`src/rtl/div_fifo_sequencer.sv`:
```
// Divider FIFO consumer: pops one request, runs a radix-2 restoring divide, returns an ID-tagged result.
// Optional DIV_RESULT_REUSE_EN macro: reuse the last quotient/remainder when operands and signedness repeat.
module div_fifo_sequencer #(
   parameter int unsigned XLEN     = 32,
   parameter int unsigned ID_WIDTH = 3
) (
   input  logic                clk,
   input  logic                rst,
   input  logic                fifo_valid,
   input  logic [XLEN-1:0]     fifo_rs1,
   input  logic [XLEN-1:0]     fifo_rs2,
   input  logic [1:0]          fifo_op,
   input  logic [ID_WIDTH-1:0] fifo_id,
   output logic                fifo_pop,
   output logic                result_valid,
   output logic [XLEN-1:0]     result_data,
   output logic [ID_WIDTH-1:0] result_id,
   input  logic                result_ack
);

   localparam int unsigned CW = (XLEN > 1) ? $clog2(XLEN) : 1;
   localparam logic [CW-1:0] LAST = CW'(XLEN - 1);

   typedef enum logic [1:0] {IDLE, CALC, DONE} state_t;

   state_t              state;
   logic [CW-1:0]       counter;
   logic [XLEN-1:0]     quot, rem, divisor;
   logic                op_rem, neg_q, neg_r;
   logic [ID_WIDTH-1:0] id;

   logic                sgn_in;
   logic [XLEN-1:0]     abs_rs1, abs_rs2;
   logic [XLEN:0]       rem_sh, diff;
   logic [XLEN-1:0]     step_rem, step_quot, fin_rem, fin_quot;

   assign fifo_pop = (state == IDLE) & fifo_valid;

   always_comb begin
      sgn_in    = ~fifo_op[0];
      abs_rs1   = (sgn_in && fifo_rs1[XLEN-1]) ? -fifo_rs1 : fifo_rs1;
      abs_rs2   = (sgn_in && fifo_rs2[XLEN-1]) ? -fifo_rs2 : fifo_rs2;
      rem_sh    = {rem, quot[XLEN-1]};
      diff      = rem_sh - {1'b0, divisor};
      step_rem  = diff[XLEN] ? rem_sh[XLEN-1:0] : diff[XLEN-1:0];
      step_quot = {quot[XLEN-2:0], ~diff[XLEN]};
      fin_quot  = neg_q ? -step_quot : step_quot;
      fin_rem   = neg_r ? -step_rem : step_rem;
   end

`ifdef DIV_RESULT_REUSE_EN
   logic            reuse_valid, reuse_sgn, reuse_hit;
   logic [XLEN-1:0] reuse_rs1, reuse_rs2, reuse_quot, reuse_rem;

   always_comb begin
      reuse_hit = reuse_valid && (fifo_rs1 == reuse_rs1) && (fifo_rs2 == reuse_rs2) &&
                  (sgn_in == reuse_sgn);
   end
`endif

   always_ff @(posedge clk) begin
      if (rst) begin
         state        <= IDLE;
         counter      <= '0;
         result_valid <= 1'b0;
         result_data  <= '0;
         result_id    <= '0;
`ifdef DIV_RESULT_REUSE_EN
         reuse_valid  <= 1'b0;
`endif
      end else begin
         case (state)
            IDLE: begin
               if (fifo_valid) begin
                  op_rem <= fifo_op[1];
                  id     <= fifo_id;
                  neg_q  <= sgn_in & (fifo_rs1[XLEN-1] ^ fifo_rs2[XLEN-1]);
                  neg_r  <= sgn_in & fifo_rs1[XLEN-1];
                  if (fifo_rs2 == '0) begin
                     state        <= DONE;
                     result_valid <= 1'b1;
                     result_id    <= fifo_id;
                     result_data  <= fifo_op[1] ? fifo_rs1 : '1;
                  end
`ifdef DIV_RESULT_REUSE_EN
                  else if (reuse_hit) begin
                     state        <= DONE;
                     result_valid <= 1'b1;
                     result_id    <= fifo_id;
                     result_data  <= fifo_op[1] ? reuse_rem : reuse_quot;
                  end
`endif
                  else begin
                     state   <= CALC;
                     counter <= '0;
                     quot    <= abs_rs1;
                     rem     <= '0;
                     divisor <= abs_rs2;
`ifdef DIV_RESULT_REUSE_EN
                     // Operand tags are safe to overwrite now: nothing compares them until DONE refreshes the results.
                     reuse_rs1 <= fifo_rs1;
                     reuse_rs2 <= fifo_rs2;
                     reuse_sgn <= sgn_in;
`endif
                  end
               end
            end
            CALC: begin
               quot    <= step_quot;
               rem     <= step_rem;
               counter <= counter + CW'(1);
               if (counter == LAST) begin
                  state        <= DONE;
                  result_valid <= 1'b1;
                  result_id    <= id;
                  result_data  <= op_rem ? fin_rem : fin_quot;
`ifdef DIV_RESULT_REUSE_EN
                  reuse_valid  <= 1'b1;
                  reuse_quot   <= fin_quot;
                  reuse_rem    <= fin_rem;
`endif
               end
            end
            DONE: begin
               if (result_ack) begin
                  state        <= IDLE;
                  result_valid <= 1'b0;
               end
            end
            default: state <= IDLE;
         endcase
      end
   end

endmodule
```
`config.mk`:
```
export PLATFORM = asap7
export DESIGN_NAME = div_fifo_sequencer
export DESIGN_NICKNAME = d
export VERILOG_FILES = /design/src/rtl/div_fifo_sequencer.sv
export SDC_FILE = /design/constraint.sdc
export NUM_CORES = 1
export LEC_CHECK = 0
export ABC_AREA = 1
export CAP_MARGIN = 20
export CORE_UTILIZATION = 45
export CORNER = BC
export CTS_BUF_LIST = BUFx2_ASAP7_75t_R
export DETAILED_ROUTE_END_ITERATION = 8
export DONT_BUFFER_PORTS = 1
export PLACE_DENSITY = 0.59
export SLEW_MARGIN = 15
export SYNTH_ARGS = -nofsm -noshare
export SYNTH_HDL_FRONTEND = slang
export SYNTH_SLANG_ARGS = --single-unit
```
`constraint.sdc`:
```
# times in ps, capacitances in fF
create_clock -name clk -period 652 [get_ports clk]
set_clock_uncertainty 5 [all_clocks]
set_input_delay 65.2 -clock clk [delete_from_list [all_inputs] [get_ports clk]]
set_output_delay 65.2 -clock clk [all_outputs]
set_load 5 [all_outputs]
```
After elaboration in Yosys (flattened, before gate mapping)
Cells that the tools add are included.
W data, S select, Z words.
{"block": "word_totals", "out_inout_bits": 37, "input_bits": 73, "elab_cells": 81, "regBits": 145}
{"block": "op_classes", "n_reduce_logical": 13, "n_bitwise": 8, "n_addsub": 6, "n_eq_ne": 8, "n_mux": 34}
{"cell": "$mux W32", "n": 14}
{"cell": "$pmux W32 S2", "n": 3}
{"cell": "$neg A32 Y32", "n": 4}
{"cell": "$sub A33 B32 Y33", "n": 1}
{"cell": "$logic_not A32 Y1", "n": 1}
{"cell": "$reduce_and A4 Y1", "n": 3}
{"cell": "$mux W5", "n": 2}
{"cell": "$pmux W5 S2", "n": 1}
{"cell": "$mux W3", "n": 3}
{"cell": "$reduce_and A3 Y1", "n": 3}
{"cell": "$mux W2", "n": 4}
{"cell": "$ne A2 B2 Y1 const B", "n": 4}
{"cell": "$pmux W2 S3", "n": 1}
{"cell": "$pmux W3 S2", "n": 1}
{"cell": "$add A5 B1 Y5 const B", "n": 1}
{"cell": "$eq A5 B5 Y1 const B", "n": 1}
{"cell": "$reduce_and A5 Y1", "n": 1}
{"cell": "$mux W1", "n": 4}
{"cell": "$not A1 Y1", "n": 4}
{"cell": "$and A1 B1 Y1", "n": 3}
{"cell": "$pmux W1 S3", "n": 1}
{"cell": "$reduce_bool A3 Y1", "n": 1}
{"cell": "$eq A2 B1 Y1 const B", "n": 1}
{"cell": "$eq A2 B2 Y1 const B", "n": 1}
{"cell": "5 further kinds", "n": 6}

Logic depth before layout (Yosys ltp)
Gate-level depths: netlist of run 1.
{"block": "logic_depth", "depth_word": 7, "ltp_mapped": 25, "ltp_nobuf": 24}

Worst setup path after synthesis of run 1
OpenSTA, ideal clock, no wires.
{"block": "synth_timing", "kind": "register to register", "from": "reg quot[31]", "to": "reg result_data[27]", "setup_ps": 11.6, "path_buffers": 2, "arrival_time_ps": 395.7, "period_less_slack_ps": 412.3, "t_required_ps": 635.4, "path_stages_with_launch": 24, "setup_slack_ps": 239.7, "cell_sequence": "DFFHQNx1 NAND2x1 INVx1 FAx1 INVx1 NOR2x1 OAI21x1 OAI21x1 NAND2x1 AOI21x1 OAI21x1 BUFx6f BUFx4f AOI21x1 NOR2x2 NAND2x1 NOR2x1 NAND2x1 AOI21x1 NAND2x1 AND2x2 OAI21x1 NAND2x1 AOI21x1"}
{"block": "synth_between", "elab_chain_len": 7, "elab_cells_between_ends": 10, "cone_classes": "add/sub: 3; mux: 6; bitwise: 1"}
{"item": "start: declaration", "line_no": "28", "source": "logic [XLEN-1:0] quot, rem, divisor;"}
{"item": "start signal: assignment", "line_no": "96", "source": "quot <= abs_rs1;"}
{"item": "start signal: assignment", "line_no": "109", "source": "quot <= step_quot;"}
{"item": "$sub A33 B32 Y33", "line_no": "44", "source": "diff = rem_sh - {1'b0, divisor};"}
{"item": "$mux W32 / $not A1 Y1 (equally long branches)", "line_no": "45, 46"}
{"item": "$neg A32 Y32 (on tied branches)", "line_no": "48, 47"}
{"item": "$mux W32 (on tied branches)", "line_no": "48, 47"}
{"item": "$mux W32 *", "line_no": "116", "source": "result_data <= op_rem ? fin_rem : fin_quot;"}
{"item": "$mux W32 *", "line_no": "112", "source": "if (counter == LAST) begin"}
{"item": "$pmux W32 S2 *", "line_no": "72", "source": "case (state)"}
{"item": "end signal: assignment", "line_no": "83", "source": "result_data <= fifo_op[1] ? fifo_rs1 : '1;"}
{"item": "end signal: assignment", "line_no": "116"}
{"item": "end: declaration", "line_no": "16", "source": "output logic [XLEN-1:0] result_data,"}
Mark *: on every way between the ends. The rest lies on a longest branch, timed or not. The select of a mux whose other input is x is not followed.
A chain may end at the register's enable or synchronous reset.

Final worst setup path of run 1
Ends and elaborated chain as after synthesis.

==> results of run 1 <==
## cells by family (layout without fill, tap and decap cells)
kind of cell / Yosys count / in the layout
simple gates: 773 / 773
compound gates: 645 / 645
buf+inv: 346 / 363
flops: 145 / 145
xor+xnor: 140 / 140
fa+ha+maj: 1 / 1
## area by class of cell
type	instances	area (sq um)	area share [%]
Inverter	238	10.47	4.542
Timing Repair Buffer	93	7.363	3.195
Sequential cell	145	42.28	18.35
Multi-Input combinational cell	1559	163.1	70.78
Clock inverter	14	1.137	0.4934
Tap cell	164	4.782	2.075
Clock buffer	18	1.312	0.5693
## stage by stage
stage / area, sq um / worst slack, ps / hold slack [ps] / util (%)
6_report: 230.5 / 126.7 / 11.86 / 46.68
5_1_grt: 230.5 / 101.9 / 0.1202 / 46.68
4_1_cts: 228.4 / 122.6 / 0.04259 / 46.26
3_5_place_dp: 222.0 / 122.9 / 32.12 / 44.95
3_3_place_gp: 222.0 / 130.1 / 31.27 / 44.95
2_1_floorplan: 224.7 / 239.7 / 30.13 / -
## worst max-delay path: stages (launching register included)
cell                  delay [ps]
DFFHQNx1_ASAP7_75t_R          63
NAND2x1_ASAP7_75t_R           24
INVx1_ASAP7_75t_R             12
FAx1_ASAP7_75t_R              32
INVx1_ASAP7_75t_R             23
NOR2x1_ASAP7_75t_R            12
OAI21x1_ASAP7_75t_R            9
OAI21x1_ASAP7_75t_R           21
NAND2x1_ASAP7_75t_R           11
AOI21x1_ASAP7_75t_R           14
OAI21x1_ASAP7_75t_R            9
BUFx3_ASAP7_75t_R             44
NAND2x2_ASAP7_75t_R           61
NAND2x1_ASAP7_75t_R           13
NAND2x1_ASAP7_75t_R           24
NAND2x1_ASAP7_75t_R           18
INVx1_ASAP7_75t_R             11
NAND2x1_ASAP7_75t_R            9
OAI21x1_ASAP7_75t_R           26
NAND2x1_ASAP7_75t_R           16
AND2x2_ASAP7_75t_R            20
OAI21x1_ASAP7_75t_R           10
NAND2x1_ASAP7_75t_R            8
AOI21x1_ASAP7_75t_R            9
## registers in the layout (all words and copies together) (netlist names)
signal        count
neg_r             1
neg_q             1
divisor          32
result_data      32
rem              32
id                3
state             2
op_rem            1
result_id         3
quot             32
result_valid      1
counter           5
## placed cells by master (no fill, tap or decap), types with 8 or more instances in the layout
master                  n
AND2x2_ASAP7_75t_R     59
AND3x1_ASAP7_75t_R     61
AO21x1_ASAP7_75t_R    226
AOI21x1_ASAP7_75t_R   189
BUFx2_ASAP7_75t_R      95
BUFx3_ASAP7_75t_R      13
DFFHQNx1_ASAP7_75t_R  145
INVx1_ASAP7_75t_R     234
NAND2x1_ASAP7_75t_R   232
NAND2x2_ASAP7_75t_R     8
NAND3x1_ASAP7_75t_R    21
NOR2x1_ASAP7_75t_R    335
NOR2x2_ASAP7_75t_R     18
OA21x2_ASAP7_75t_R     54
OAI21x1_ASAP7_75t_R   150
XNOR2x2_ASAP7_75t_R    40
XOR2x2_ASAP7_75t_R     99
## path summary, 6_finish.rpt
check,startpoint,endpoint,slack (ps),depth (start not counted)
worst min register to register,result_data[0]$_SDFFE_PP0P_,result_data[0]$_SDFFE_PP0P_,34,1
worst min-delay path,fifo_rs1[25],quot[25]$_DFFE_PP_,12,3
worst max-delay path,quot[31]$_DFFE_PP_,result_data[27]$_SDFFE_PP0P_,127,23
worst max register to register,quot[31]$_DFFE_PP_,result_data[27]$_SDFFE_PP0P_,127,23
## layer usage
layer	wire, um	up-vias	GRT usage (%)
M7	0	-	0
M6	0	0	0
M5	119	2	2.399
M4	365	92	2.561
M3	2658	685	22.56
M2	2208	9118	26.15
M1	-	6636	-
==> flow_results.org, run 1 <==
** Outcome
- Result of the run :: finished clean

** Die
- Once the floorplan was initialized, standard cells occupied 45.50% of the core.
- Die H :: 24.34 um
- Row generation in the floorplan step produced 82 rows.
- 110 I/O pins were placed.
- Standard cell core area :: around 490 sq um
- The die is between 20 and 25 um wide.
- The floorplan step defined a die boundary enclosing around 590 sq um.

** Final layout
- The number of antenna diodes in the final layout is 0.
- Final non-filler cell total :: about 2200
- For this run, the post-layout net count is 2128.
- From synthesis to final layout, the design area changed by 2.590%.
- Fraction of layout instances using a drive strength above 1 :: about a fifth
- Counting the fill cells in the layout gives 2752.

** Detailed routing
- Number of detailed-route iterations in the first pass :: 4
- Final routed wire length divided by cell count :: 2.399 um
- The final layout contains routed wiring with a total length of between 5 and 6 mm.
- For this block, the via count after detailed routing is 16533.
- In this run the remaining antenna-violating nets after routing total 0.
- DRC errors left :: 0
- Vias per cell :: between 7 and 8
- Detailed router's first-iteration violation count :: 152

** Logic synthesis
- The share of the Yosys chip area taken by registers is approximately a fifth.
- Synth Flop Type :: DFFHQNx1_ASAP7_75t_R
- In the synthesized netlist the async set-or-reset flop fraction comes to 0%.
- After synthesis, the largest family of logic cells by area is simple AND/OR/NAND/NOR gates.
- Number of distinct library cell variants in the gate-level netlist after synthesis :: ~40
- Top area cells in the synthesized netlist :: DFFHQNx1_ASAP7_75t_R 19%, NOR2x1_ASAP7_75t_R 13%, AOI21x1_ASAP7_75t_R 9.8%, NAND2x1_ASAP7_75t_R 9.0%, AO21x1_ASAP7_75t_R 8.8%
- The cell count after synthesis came out at a little over 2000.
- After synthesis, the most frequently instantiated cells are 335 x NOR2x1_ASAP7_75t_R, 235 x INVx1_ASAP7_75t_R, 232 x NAND2x1_ASAP7_75t_R, 226 x AO21x1_ASAP7_75t_R, 189 x AOI21x1_ASAP7_75t_R.
- Summing the areas of all compound-gate instances in the mapped netlist gives between 30% and 40% of the synthesized area.
- Synthesis produced a netlist with a net count of between 2000 and 2500.
- Mean post-synth cell area :: between 0.1 and 0.15 sq um
- Post-synthesis xor/xnor area fraction :: about a tenth
- Cell with the most instances after synthesis :: NOR2x1_ASAP7_75t_R
- Summing the areas of all and, or, nand and nor instances in the mapped netlist gives 31.97% of the synthesized area.
- Netlist Area Pre-Place :: about 220 sq um
- Adder-Cell Fraction of Synth Area :: 0.09086%
- Synthesis inferred about 150 register bits.
- The synthesized design devotes to its leading area cell type roughly a fifth of total area.
- Library cell occupying the most area in the post-synthesis netlist :: DFFHQNx1_ASAP7_75t_R
- Total of warnings raised by yosys :: 1

** STA
- RSZ-0062 raised after global routing :: no
- Final critical-path share of the clock period :: around 80%
- At the pin with the least slew margin, the transition time is approximately 180 ps.
- Slew headroom :: 43.74%
- Achievable clock frequency :: about 1900 MHz
- Final-report max-slew violation count :: 0
- Setup total negative slack on the finished layout was measured at 0 ps.
- Final hold viol count :: 0
- Setup violations remaining at the end of the flow were counted as 0.
- Final period demand of the worst path :: approximately 530 ps

** CTS
- In this run, post-CTS hold repair placed 55 buffers.
- In this run the post-CTS setup repair buffer count came out at 0.
- CTS built an H-tree with a depth of 4.
- Clock latency on the worst-skew pair :: 71 ps
- Clock tree root driver cell :: BUFx2_ASAP7_75t_R
- TritonCTS built the clock tree.
- The clock net in this run drives a total of between 100 and 150 sinks.
- The number of gates resized after CTS was 0.
- Number of clock buffers inserted by TritonCTS :: 17
- After clock tree synthesis, the clock-pin slew on the worst setup and hold paths is ~34 ps.
- No sink is reached through more buffers than the 2 on the longest clock path.

** GRT
- Largest net degree at the start of global routing :: 67
- The first global-routing pass estimated ~8.1 mm of wire.
- The via count of the first global-routing pass came to 14731.
- Global routing used approximately 11% of the available tracks across all layers.
- The total overflow left after global routing is 0.

** Hold path
- Worst min path class :: in -> reg

** Placement
- Buffers placed on the I/O ports in this run total 0.
- Once placement completed, the tool counted placed cells totaling approximately 2100.
- Detail Placement HPWL :: roughly 4.2 mm
- Placer congestion estimate :: ~0.57

** Run
- Max-cap violations in this run came to 0.

** Setup path
- CP Data Arrival Time :: 578 ps
- Crit Path Category :: reg -> reg
- Of all nets on the critical path, the largest fanout is 31.
- STA classifies the critical path endpoint as a flop.
- The worst setup path is launched from a flop.
- Data required, critical path :: roughly 700 ps
Power of run 1 is not shown: default switching activity piles up to over one toggle a cycle in this logic, so the estimate is an artifact.
==> run 2: changes to the inputs <==
--- a/config.mk
+++ b/config.mk
@@ -5,14 +5,14 @@
 export SDC_FILE = /design/constraint.sdc
 export NUM_CORES = 1
 export LEC_CHECK = 0
-export ABC_AREA = 1
+export ABC_AREA = 0
 export CAP_MARGIN = 20
 export CORE_UTILIZATION = 45
 export CORNER = BC
 export CTS_BUF_LIST = BUFx2_ASAP7_75t_R
 export DETAILED_ROUTE_END_ITERATION = 8
 export DONT_BUFFER_PORTS = 1
-export PLACE_DENSITY = 0.59
+export PLACE_DENSITY = 0.61
 export SLEW_MARGIN = 15
 export SYNTH_ARGS = -nofsm -noshare
 export SYNTH_HDL_FRONTEND = slang
==> constraint.sdc (replaced) <==
# times in ps, capacitances in fF
create_clock -name clk -period 470 [get_ports clk]
set_clock_uncertainty 5 [all_clocks]
set_input_delay 47 -clock clk [delete_from_list [all_inputs] [get_ports clk]]
set_output_delay 47 -clock clk [all_outputs]
set_load 5 [all_outputs]
==> run 2 against run 1 <==
Compared with the run above: design area is 11% lower; clock-buffer cell count rose by 4; global-route usage barely moved; utilization grew 2.4 points; area after synthesis is 15% lower.
==> flow_results.org, run 2 <==
** STA
- Slew headroom :: 31.99% (-12 points)
- Setup slack after layout :: 7.863 ps (-118.9 ps)
- Setup violators final :: 0 (unchanged)
- Final period demand of the worst path :: 462.1 ps (-63.14 ps)
- Final hold viol count :: 0 (unchanged)
- The number of slew-limit violations in the final report was 0 (unchanged).
- The final critical-path share of the clock period is 98.33% (+18 points).
- Slew @ Worst Pin :: 217.6 ps (+37.61 ps)
- The worst hold margin is 6.464 ps (-5.401 ps).
- Achievable clock frequency :: 2164 MHz (+14%)
- Setup TNS :: 0 ps (unchanged)

** Setup path
- Among all stages on the critical path, the largest delay is contributed by DFFHQNx1_ASAP7_75t_R.
- By instance count, the cell type seen most on the critical path is XNOR2x2_ASAP7_75t_R.
- The arrival time of the worst setup path was 515 ps (-63 ps).
- Cell class contributing the biggest share of worst-path delay :: compound AO/OA/AOI/OAI gates
- Critical Path Source Type :: flop
- Crit-path cells :: XNOR2x2 -> AND2x2 -> AO32x1 -> AND2x2 -> OA21x2 -> AOI211x1 -> XNOR2x2 -> BUFx3 -> OR3x1 -> NAND2x1 -> AND5x1 -> AO21x1 -> XNOR2x2 -> OA211x2 -> OAI22x1 -> BUFx2
- The highest net fanout along the worst path came to 9 (-71%).
- The data required time at the worst endpoint came to 522 ps (-182 ps).
- Max incr delay on CP :: 61 ps (-2 ps)
- Crit Path Category :: reg -> reg
- Buf+Inv Stages, Crit Path :: 2 (-2)
- Type of element capturing the critical path :: flop

** Final layout
- Leaving out fill and tap cells, the most frequent cell in the layout is DFFHQNx1_ASAP7_75t_R.
- The net total in the final layout came to 1748 (-18%).
- Fill count :: 2227 (-19%)
- Area occupied by multi-input gates :: 136.2 sq um (-16%)
- Highest-count cells in the layout ignoring fill and taps :: 145 x DFFHQNx1_ASAP7_75t_R, 133 x AO21x1_ASAP7_75t_R, 133 x BUFx2_ASAP7_75t_R, 121 x NAND2x1_ASAP7_75t_R, 120 x XNOR2x2_ASAP7_75t_R
- Footprint of the flip-flops and latches :: 42.28 sq um (unchanged)
- Fraction of layout instances using a drive strength above 1 :: 46.30% (+26 points)
- Post-route design area :: 204.1 sq um (-11%)
- Layout Utilization :: 49.11% (+2.4 points)
- The non-filler instance count after layout is 1837 (-18%).
- # diodes :: 0 (unchanged)
- Layout area overhead :: 7.151%

** CTS
- The worst-case clock buffer depth came to 2 (unchanged).
- The clock latency at the later pin of the worst-skew pair is 66 ps (-4 ps).
- The total CTS buffers was 17 (unchanged).
- The number of clock sinks was 145 (unchanged).
- The maximum level of the CTS H-tree came to 4 (unchanged).
- The root buffer cell chosen for the clock tree is BUFx2_ASAP7_75t_R.
- Clock tree from TritonCTS :: built
- The clock-pin slew of the registers on the worst-case setup and hold paths was 34 ps (about the same).

** Logic synthesis
- Share of synthesized area occupied by flip-flops and latches :: 22.20% (+3.4 points)
- The count of yosys warnings during synthesis was 1 (unchanged).
- Leading cell types by count after synthesis :: 145 x DFFHQNx1_ASAP7_75t_R, 133 x AO21x1_ASAP7_75t_R, 122 x NAND2x1_ASAP7_75t_R, 120 x XNOR2x2_ASAP7_75t_R, 115 x OA21x2_ASAP7_75t_R
- Top area cells in the synthesized netlist :: DFFHQNx1_ASAP7_75t_R 22%, XNOR2x2_ASAP7_75t_R 10%, OA21x2_ASAP7_75t_R 6.2%, AO21x1_ASAP7_75t_R 6.1%, NAND2x1_ASAP7_75t_R 5.6%
- Synth Flop Type :: DFFHQNx1_ASAP7_75t_R
- Synth Net Count :: 1650 (-22%)
- Post-synth ARST share :: 0% (unchanged)
- The synthesized design spends more area on one cell type than any other, namely DFFHQNx1_ASAP7_75t_R.
- Number of distinct library cell variants in the gate-level netlist after synthesis :: 43 (+4.9%)
- The proportion of netlist area held by the largest area contributor is 22.20% (+3.4 points).
- The register bit count reported by yosys is 145 (unchanged).
- The synthesized netlist cell count was 1576 (-23%).
- Among all cell types in the netlist, the one instantiated most often is DFFHQNx1_ASAP7_75t_R.
- The post-synthesis average cell area came to 0.1208 sq um (+10%).
- The cell area after technology mapping is 190.4 sq um (-15%).

** Placement
- The post-detailed-placement half-perimeter wirelength came to 3.532 mm (-15%).
- The total instance count after detailed placement was 1685 (-21%).
- Port bufs :: 0 (unchanged)
- Setup slack after placement :: 7.531 ps (-115.3 ps)
- Placer congestion estimate :: 0.6067 (+6.6%)
- Area after DPL :: 192.7 sq um (-13%)

** Power and ir drop
- For this design the ratio of total power to cell area is between 7000 and 8000 nW/um^2.
- Standby leakage power :: approximately 150 nW
- The completed layout was analyzed and its total power is around 1.5 mW.
- IR analysis of the VDD net gives a maximum drop of 0.002098 V.

** Die
- Die area :: 509.5 sq um (-14%)
- The effective utilization at floorplan came to 45.83% (+0.33 points).
- The total core area was 415.5 sq um (-16%).
- The number of ports placed on the die boundary came to 110 (unchanged).
- Die H :: 22.57 um (-7.3%)
- The row count came to 75 (-8.5%).
- The die outline width was 22.57 um (-7.3%).

** Run
- The number of maximum-capacitance constraint violations came to 0 (unchanged).

** Hold path
- Worst min path class :: in -> reg

** Detailed routing
- DRC errors left :: 0 (unchanged)
- Vias per cell :: 8.122 (+9.6%)
- The mean routed wirelength per cell came to 2.612 um (+8.9%).
- Wire length on M2 :: 2.034 mm (-7.9%)
- The post-detailed-route count of antenna-violating nets is 0 (unchanged).
- Detailed router's first-iteration violation count :: 349 (+130%)
- The highest layer touched by signal routing is M5.
- The post-detailed-routing wire length was 4.798 mm (-10%).
- The overall via count from detail_route was 14920 (-9.8%).
- Number of detailed-route iterations in the first pass :: 4 (unchanged)
- The length of routed M4 wiring is 447 um (+22%).
- The routed length on M3 is 2.231 mm (-16%).

** Outcome
- Result of the run :: finished clean

** GRT
- The largest net degree at the start of global routing was 94 (+40%).
- The wire length of the first global-routing pass is 7.125 mm (-12%).
- Number of global-route vias before repair :: 12834 (-13%)
- The total global-route track usage came to 11.02% (-0.048 points).
- Overflow left after global routing :: 0 (unchanged)
-- run 2: cell types whose count changed in the layout (fill, tap and decap cells not counted), moves of 47 or more --
cell                 delta
NOR2x1_ASAP7_75t_R    -307
AOI21x1_ASAP7_75t_R   -149
INVx1_ASAP7_75t_R     -130
NAND2x1_ASAP7_75t_R   -111
OAI21x1_ASAP7_75t_R   -103
AO21x1_ASAP7_75t_R     -93
OA211x2_ASAP7_75t_R    +83
XNOR2x2_ASAP7_75t_R    +80
OR3x1_ASAP7_75t_R      +69
OA21x2_ASAP7_75t_R     +61
AND2x2_ASAP7_75t_R     +47
-- run 2: layout make-up --
| class | instances | area share (%) |
|---|---|---|
| Timing Repair Buffer | 176 | 6.981 |
| Multi-Input combinational cell | 1230 | 66.75 |
| Clock buffer | 22 | 0.7859 |
| Clock inverter | 10 | 0.3858 |
| Inverter | 104 | 2.229 |
| Sequential cell | 145 | 20.72 |
| Tap cell | 150 | 2.143 |
-- run 2: path summary, 6_finish.rpt --
kind	from	end	slack (ps)	depth (start not counted)
max	rem[17]$_SDFFCE_PN0P_	result_data[18]$_SDFFE_PP0P_	8	16
max reg2reg	rem[17]$_SDFFCE_PN0P_	result_data[18]$_SDFFE_PP0P_	8	16
min reg2reg	result_data[14]$_SDFFE_PP0P_	result_data[14]$_SDFFE_PP0P_	32	1
min	result_ack	result_valid$_SDFFE_PP0P_	6	3
-- run 2: worst min-delay path: cells and delay by family --
family	cells	cell delay, ps
AOI/OAI and AO/OA	1	16
and+or+nand+nor	1	10
buffers and inverters	1	3
-- run 2: power by group --
part           switching [mW]  internal (mW)
logic                   0.268          0.352
registers              0.0777          0.534
clock network           0.183         0.0747
-- run 2: repair_timing --
item,4_1_cts,5_1_grt
endpoints found under the hold margin,76,21
setup endpoints to repair,0,3
gates resized for setup,0,1
hold buffers,91,20
setup buffers,0,8
-- run 2: cell families after synthesis --
logic type / count (synthesis) / synth area share (%)
simple gates: 534 / 25.59
compound gates: 502 / 29.73
buf+inv: 202 / 6.400
xor+xnor: 179 / 15.07
flops: 145 / 22.20
fa+ha+maj: 14 / 1.003
-- run 2: per-layer routing --
layer / GRT usage, % / vias to the layer above
M7: 0 / -
M3: 21.27 / 820
M5: 1.942 / 0
M2: 27.89 / 8269
M6: 0 / 0
M1: - / 5758
M4: 2.558 / 73
Note: power is estimated with default switching activity, not from simulation.
==> run 3: changes to the inputs <==
--- a/config.mk
+++ b/config.mk
@@ -7,12 +7,12 @@
 export LEC_CHECK = 0
 export ABC_AREA = 0
 export CAP_MARGIN = 20
-export CORE_UTILIZATION = 45
+export CORE_UTILIZATION = 29
 export CORNER = BC
 export CTS_BUF_LIST = BUFx2_ASAP7_75t_R
 export DETAILED_ROUTE_END_ITERATION = 8
 export DONT_BUFFER_PORTS = 1
-export PLACE_DENSITY = 0.61
+export PLACE_DENSITY = 0.43
 export SLEW_MARGIN = 15
 export SYNTH_ARGS = -nofsm -noshare
 export SYNTH_HDL_FRONTEND = slang
==> run 3 against run 2 <==
Compared with the run above: global-route usage is 2.3 points lower; maximum frequency is 1.2% higher; utilization is 16 points lower; clock power is 13% higher; wire length is 17% higher; non-clock buffer count is 78 higher; highest routed layer unchanged; sequential cell count stayed put; hold slack better by 5.0 ps; largest power group unchanged; critical endpoint is now result_data[28]$_SDFFE_PP0P_; critical path depth is 2 higher; cell count is 8.9% higher.
==> flow_results.org, run 3 (synthesis results as in run 2) <==
** Outcome
- Result of the run :: finished clean

** Final layout
- Nets :: 1825 (+4.4%)
- Most common library cell in the layout ignoring fill and taps :: BUFx2_ASAP7_75t_R
- The layout filler cell count came to 3223 (+45%).
- Layout area overhead :: 11.87%
- The ratio of cells with drive above 1 in the final layout was 48.70% (+2.4 points).
- Highest-count cells in the layout ignoring fill and taps :: 201 x BUFx2_ASAP7_75t_R, 145 x DFFHQNx1_ASAP7_75t_R, 133 x AO21x1_ASAP7_75t_R, 121 x NAND2x1_ASAP7_75t_R, 120 x XNOR2x2_ASAP7_75t_R
- The final antenna diode count came to 0 (unchanged).

** STA
- The worst hold margin is 11.47 ps (+5.006 ps).
- The remaining max-slew budget at the tightest pin is 43.23% (+11 points).
- Final critical-path share of the clock period :: 97.18% (-1.1 points)
- The number of hold-slack violations in the final timing report came to 0 (unchanged).
- Final period demand of the worst path :: 456.7 ps (-5.396 ps)
- The transition time at the pin with the least slew margin was 181.7 ps (-35.96 ps).
- The final-layout setup total negative slack came to 0 ps (unchanged).
- Achievable clock frequency :: 2189 MHz (+1.2%)
- Setup violators final :: 0 (unchanged)
- Final-report max-slew violation count :: 0 (unchanged)
- Setup repair after global routing left no endpoint under its margin.

** CTS
- H-tree depth :: 4 (unchanged)
- The total CTS buffers came to 17 (unchanged).
- Clock latency on the worst-skew pair :: 73 ps (+7 ps)
- Clock sinks :: 145 (unchanged)
- TritonCTS built the clock tree.
- Clock slew at the register clock pins of the worst setup and hold paths :: 33 ps (about the same)
- Number of buffers on the longest clock path :: 2 (unchanged)
- Clock tree synthesis selected as its root buffer the cell BUFx2_ASAP7_75t_R.

** Die
- Die Width :: 27.63 um (+22%)
- The number of ports placed on the die boundary came to 110 (unchanged).
- The die extent in y came to 27.63 um (+22%).
- The row count came to 94 (+25%).
- The area enclosed by the die boundary is 763.2 sq um (+50%).
- The effective utilization at floorplan was 29.32% (-17 points).
- Standard cell core area :: 649.6 sq um (+56%)

** Setup path
- Worst setup slack for register-to-register paths :: 13 ps (+5 ps)
- Crit Path Category :: reg -> reg
- STA classifies the critical path startpoint as a flop.
- The data required time at the worst endpoint is 531 ps (+8 ps).
- The arrival time of the worst setup path was 517 ps (+3 ps).
- Reg2Reg Depth :: 18 (+2)
- Max incr delay on CP :: 45 ps (-16 ps)
- Maximum net fanout on the critical path :: 13 (+4)
- Critical path's slowest cell :: DFFHQNx1_ASAP7_75t_R
- Crit Reg-Reg Startpoint :: divisor[0]$_DFFE_PP_
- The critical path starts at divisor[0]$_DFFE_PP_.
- RR Endpoint :: result_data[28]$_SDFFE_PP0P_
- STA classifies the critical path endpoint as a flop.
- The signal on the critical path passes through INVx1 -> AND2x2 -> FAx1 -> MAJx2 -> MAJx2 -> AO21x1 -> AO211x2 -> AOI211x1 -> XNOR2x2 -> BUFx6f -> AND5x1 -> AND5x1 -> AO21x1 -> XNOR2x2 -> OA21x2 -> AND4x1 -> OAI22x1 -> BUFx2.

** Detailed routing
- M3 Wirelength :: 2.488 mm (+12%)
- Routed via count :: 15263 (+2.3%)
- The post-detailed-route count of antenna-violating nets was 0 (unchanged).
- The number of DRC markers after the initial detailed-route iteration is 443 (+27%).
- The length of the first detailed-routing pass in iterations was 4 (unchanged).
- Post-Route WL :: 5.605 mm (+17%)
- The total DRC errors in the routed layout came to 0 (unchanged).
- The post-route M2 wirelength came to 2.583 mm (+27%).
- Final routed wire length divided by cell count :: 2.803 um (+7.3%)
- The length of routed M4 wiring is 400 um (-11%).
- Vias per cell :: 7.632 (-6.0%)

** Run
- Max-Cap Viols :: 0 (unchanged)

** Power and ir drop
- Pwr dens :: 7312 nW/um^2 (about the same)
- The maximum VDD drop was 0.001587 V (-24%).
- Tot Pwr :: 1.558 mW (+4.5%)
- The static leakage was 154.9 nW (+2.8%).

** Hold path
- Launch instance of the worst min-delay path :: result_ack
- Worst min path class :: in -> reg
- Worst hold stages :: 5 (+2)
- The worst hold path terminates at state[1]$_SDFFE_PP0P_.

** GRT
- Global-route wire length before repair :: 8.115 mm (+14%)
- Overflow left after global routing :: 0 (unchanged)
- The via count of the first global-routing pass is 13496 (+5.2%).
- Largest net degree at the start of global routing :: 94 (unchanged)
- The total global-route track usage is 8.704% (-2.3 points).

** Placement
- Detail Placement HPWL :: 4.149 mm (+17%)
- The weighted congestion at the end of routability-driven global placement came to 0.5711 (-5.9%).
- Port bufs :: 0 (unchanged)
run 3: where the power goes:
group          internal, mW  switching [mW]
registers             0.534          0.0816
logic                 0.370           0.280
clock network        0.0782           0.214
run 3: timing repair:
item	4_1_cts	5_1_grt
hold buffers	162	20
hold endpoints to repair	105	23
setup buffers	0	1
endpoints found under the setup margin	0	4
gates resized for setup	0	1
run 3: layout make-up:
type                            count  area (sq um)  area share, %
Multi-Input combinational cell   1229         136.0          63.85
Sequential cell                   145         42.28          19.85
Clock buffer                       19         1.385         0.6501
Clock inverter                     13         1.706         0.8007
Inverter                          104         4.549          2.135
Timing Repair Buffer              254         20.21          9.485
Tap cell                          236         6.882          3.230
run 3: critical path, delay by kind of cell (launching register included):
family | cells | cell delay [ps]
buffers and inverters | 3 | 46
AOI/OAI and AO/OA | 6 | 116
and+or+nand+nor | 4 | 105
DFF | 1 | 45
adders and majority gates | 3 | 67
xor gates and xnor gates | 2 | 61
run 3: worst max-delay path by stage:
stage / endpoint / slack (ps) / cells after the start
final: result_data[28]$_SDFFE_PP0P_ / 13 / 18
after global routing: result_data[14]$_SDFFE_PP0P_ / 0.7 / 16
after CTS: result_data[14]$_SDFFE_PP0P_ / 9 / 18
after detailed placement: quot[26]$_DFFE_PP_ / 10 / 14
after global placement: quot[28]$_DFFE_PP_ / 11 / 14
after floorplan: quot[30]$_DFFE_PP_ / 0.003 / 15
run 3: metrics by stage:
stage / std cells / setup slack [ps] / utilization (%) / cell area (sq um)
after global routing: 2000 / 0.6657 / 32.80 / 213.1
after floorplan: 1576 / 0.003386 / - / 190.4
after detailed placement: 1785 / 9.882 / 30.26 / 196.6
final: 2000 / 13.26 / 32.80 / 213.1
after CTS: 1979 / 9.353 / 32.56 / 211.5
after global placement: 1785 / 11.20 / 30.26 / 196.6
run 3: per-layer routing:
layer / track usage (%) / vias up / part of all wire (%)
M7: 0 / - / 0
M6: 0 / 0 / 0
M5: 2.191 / 0 / 2.4
M4: 2.388 / 88 / 7.1
M3: 15.89 / 679 / 44
M2: 22.16 / 8584 / 46
M1: - / 5912 / -
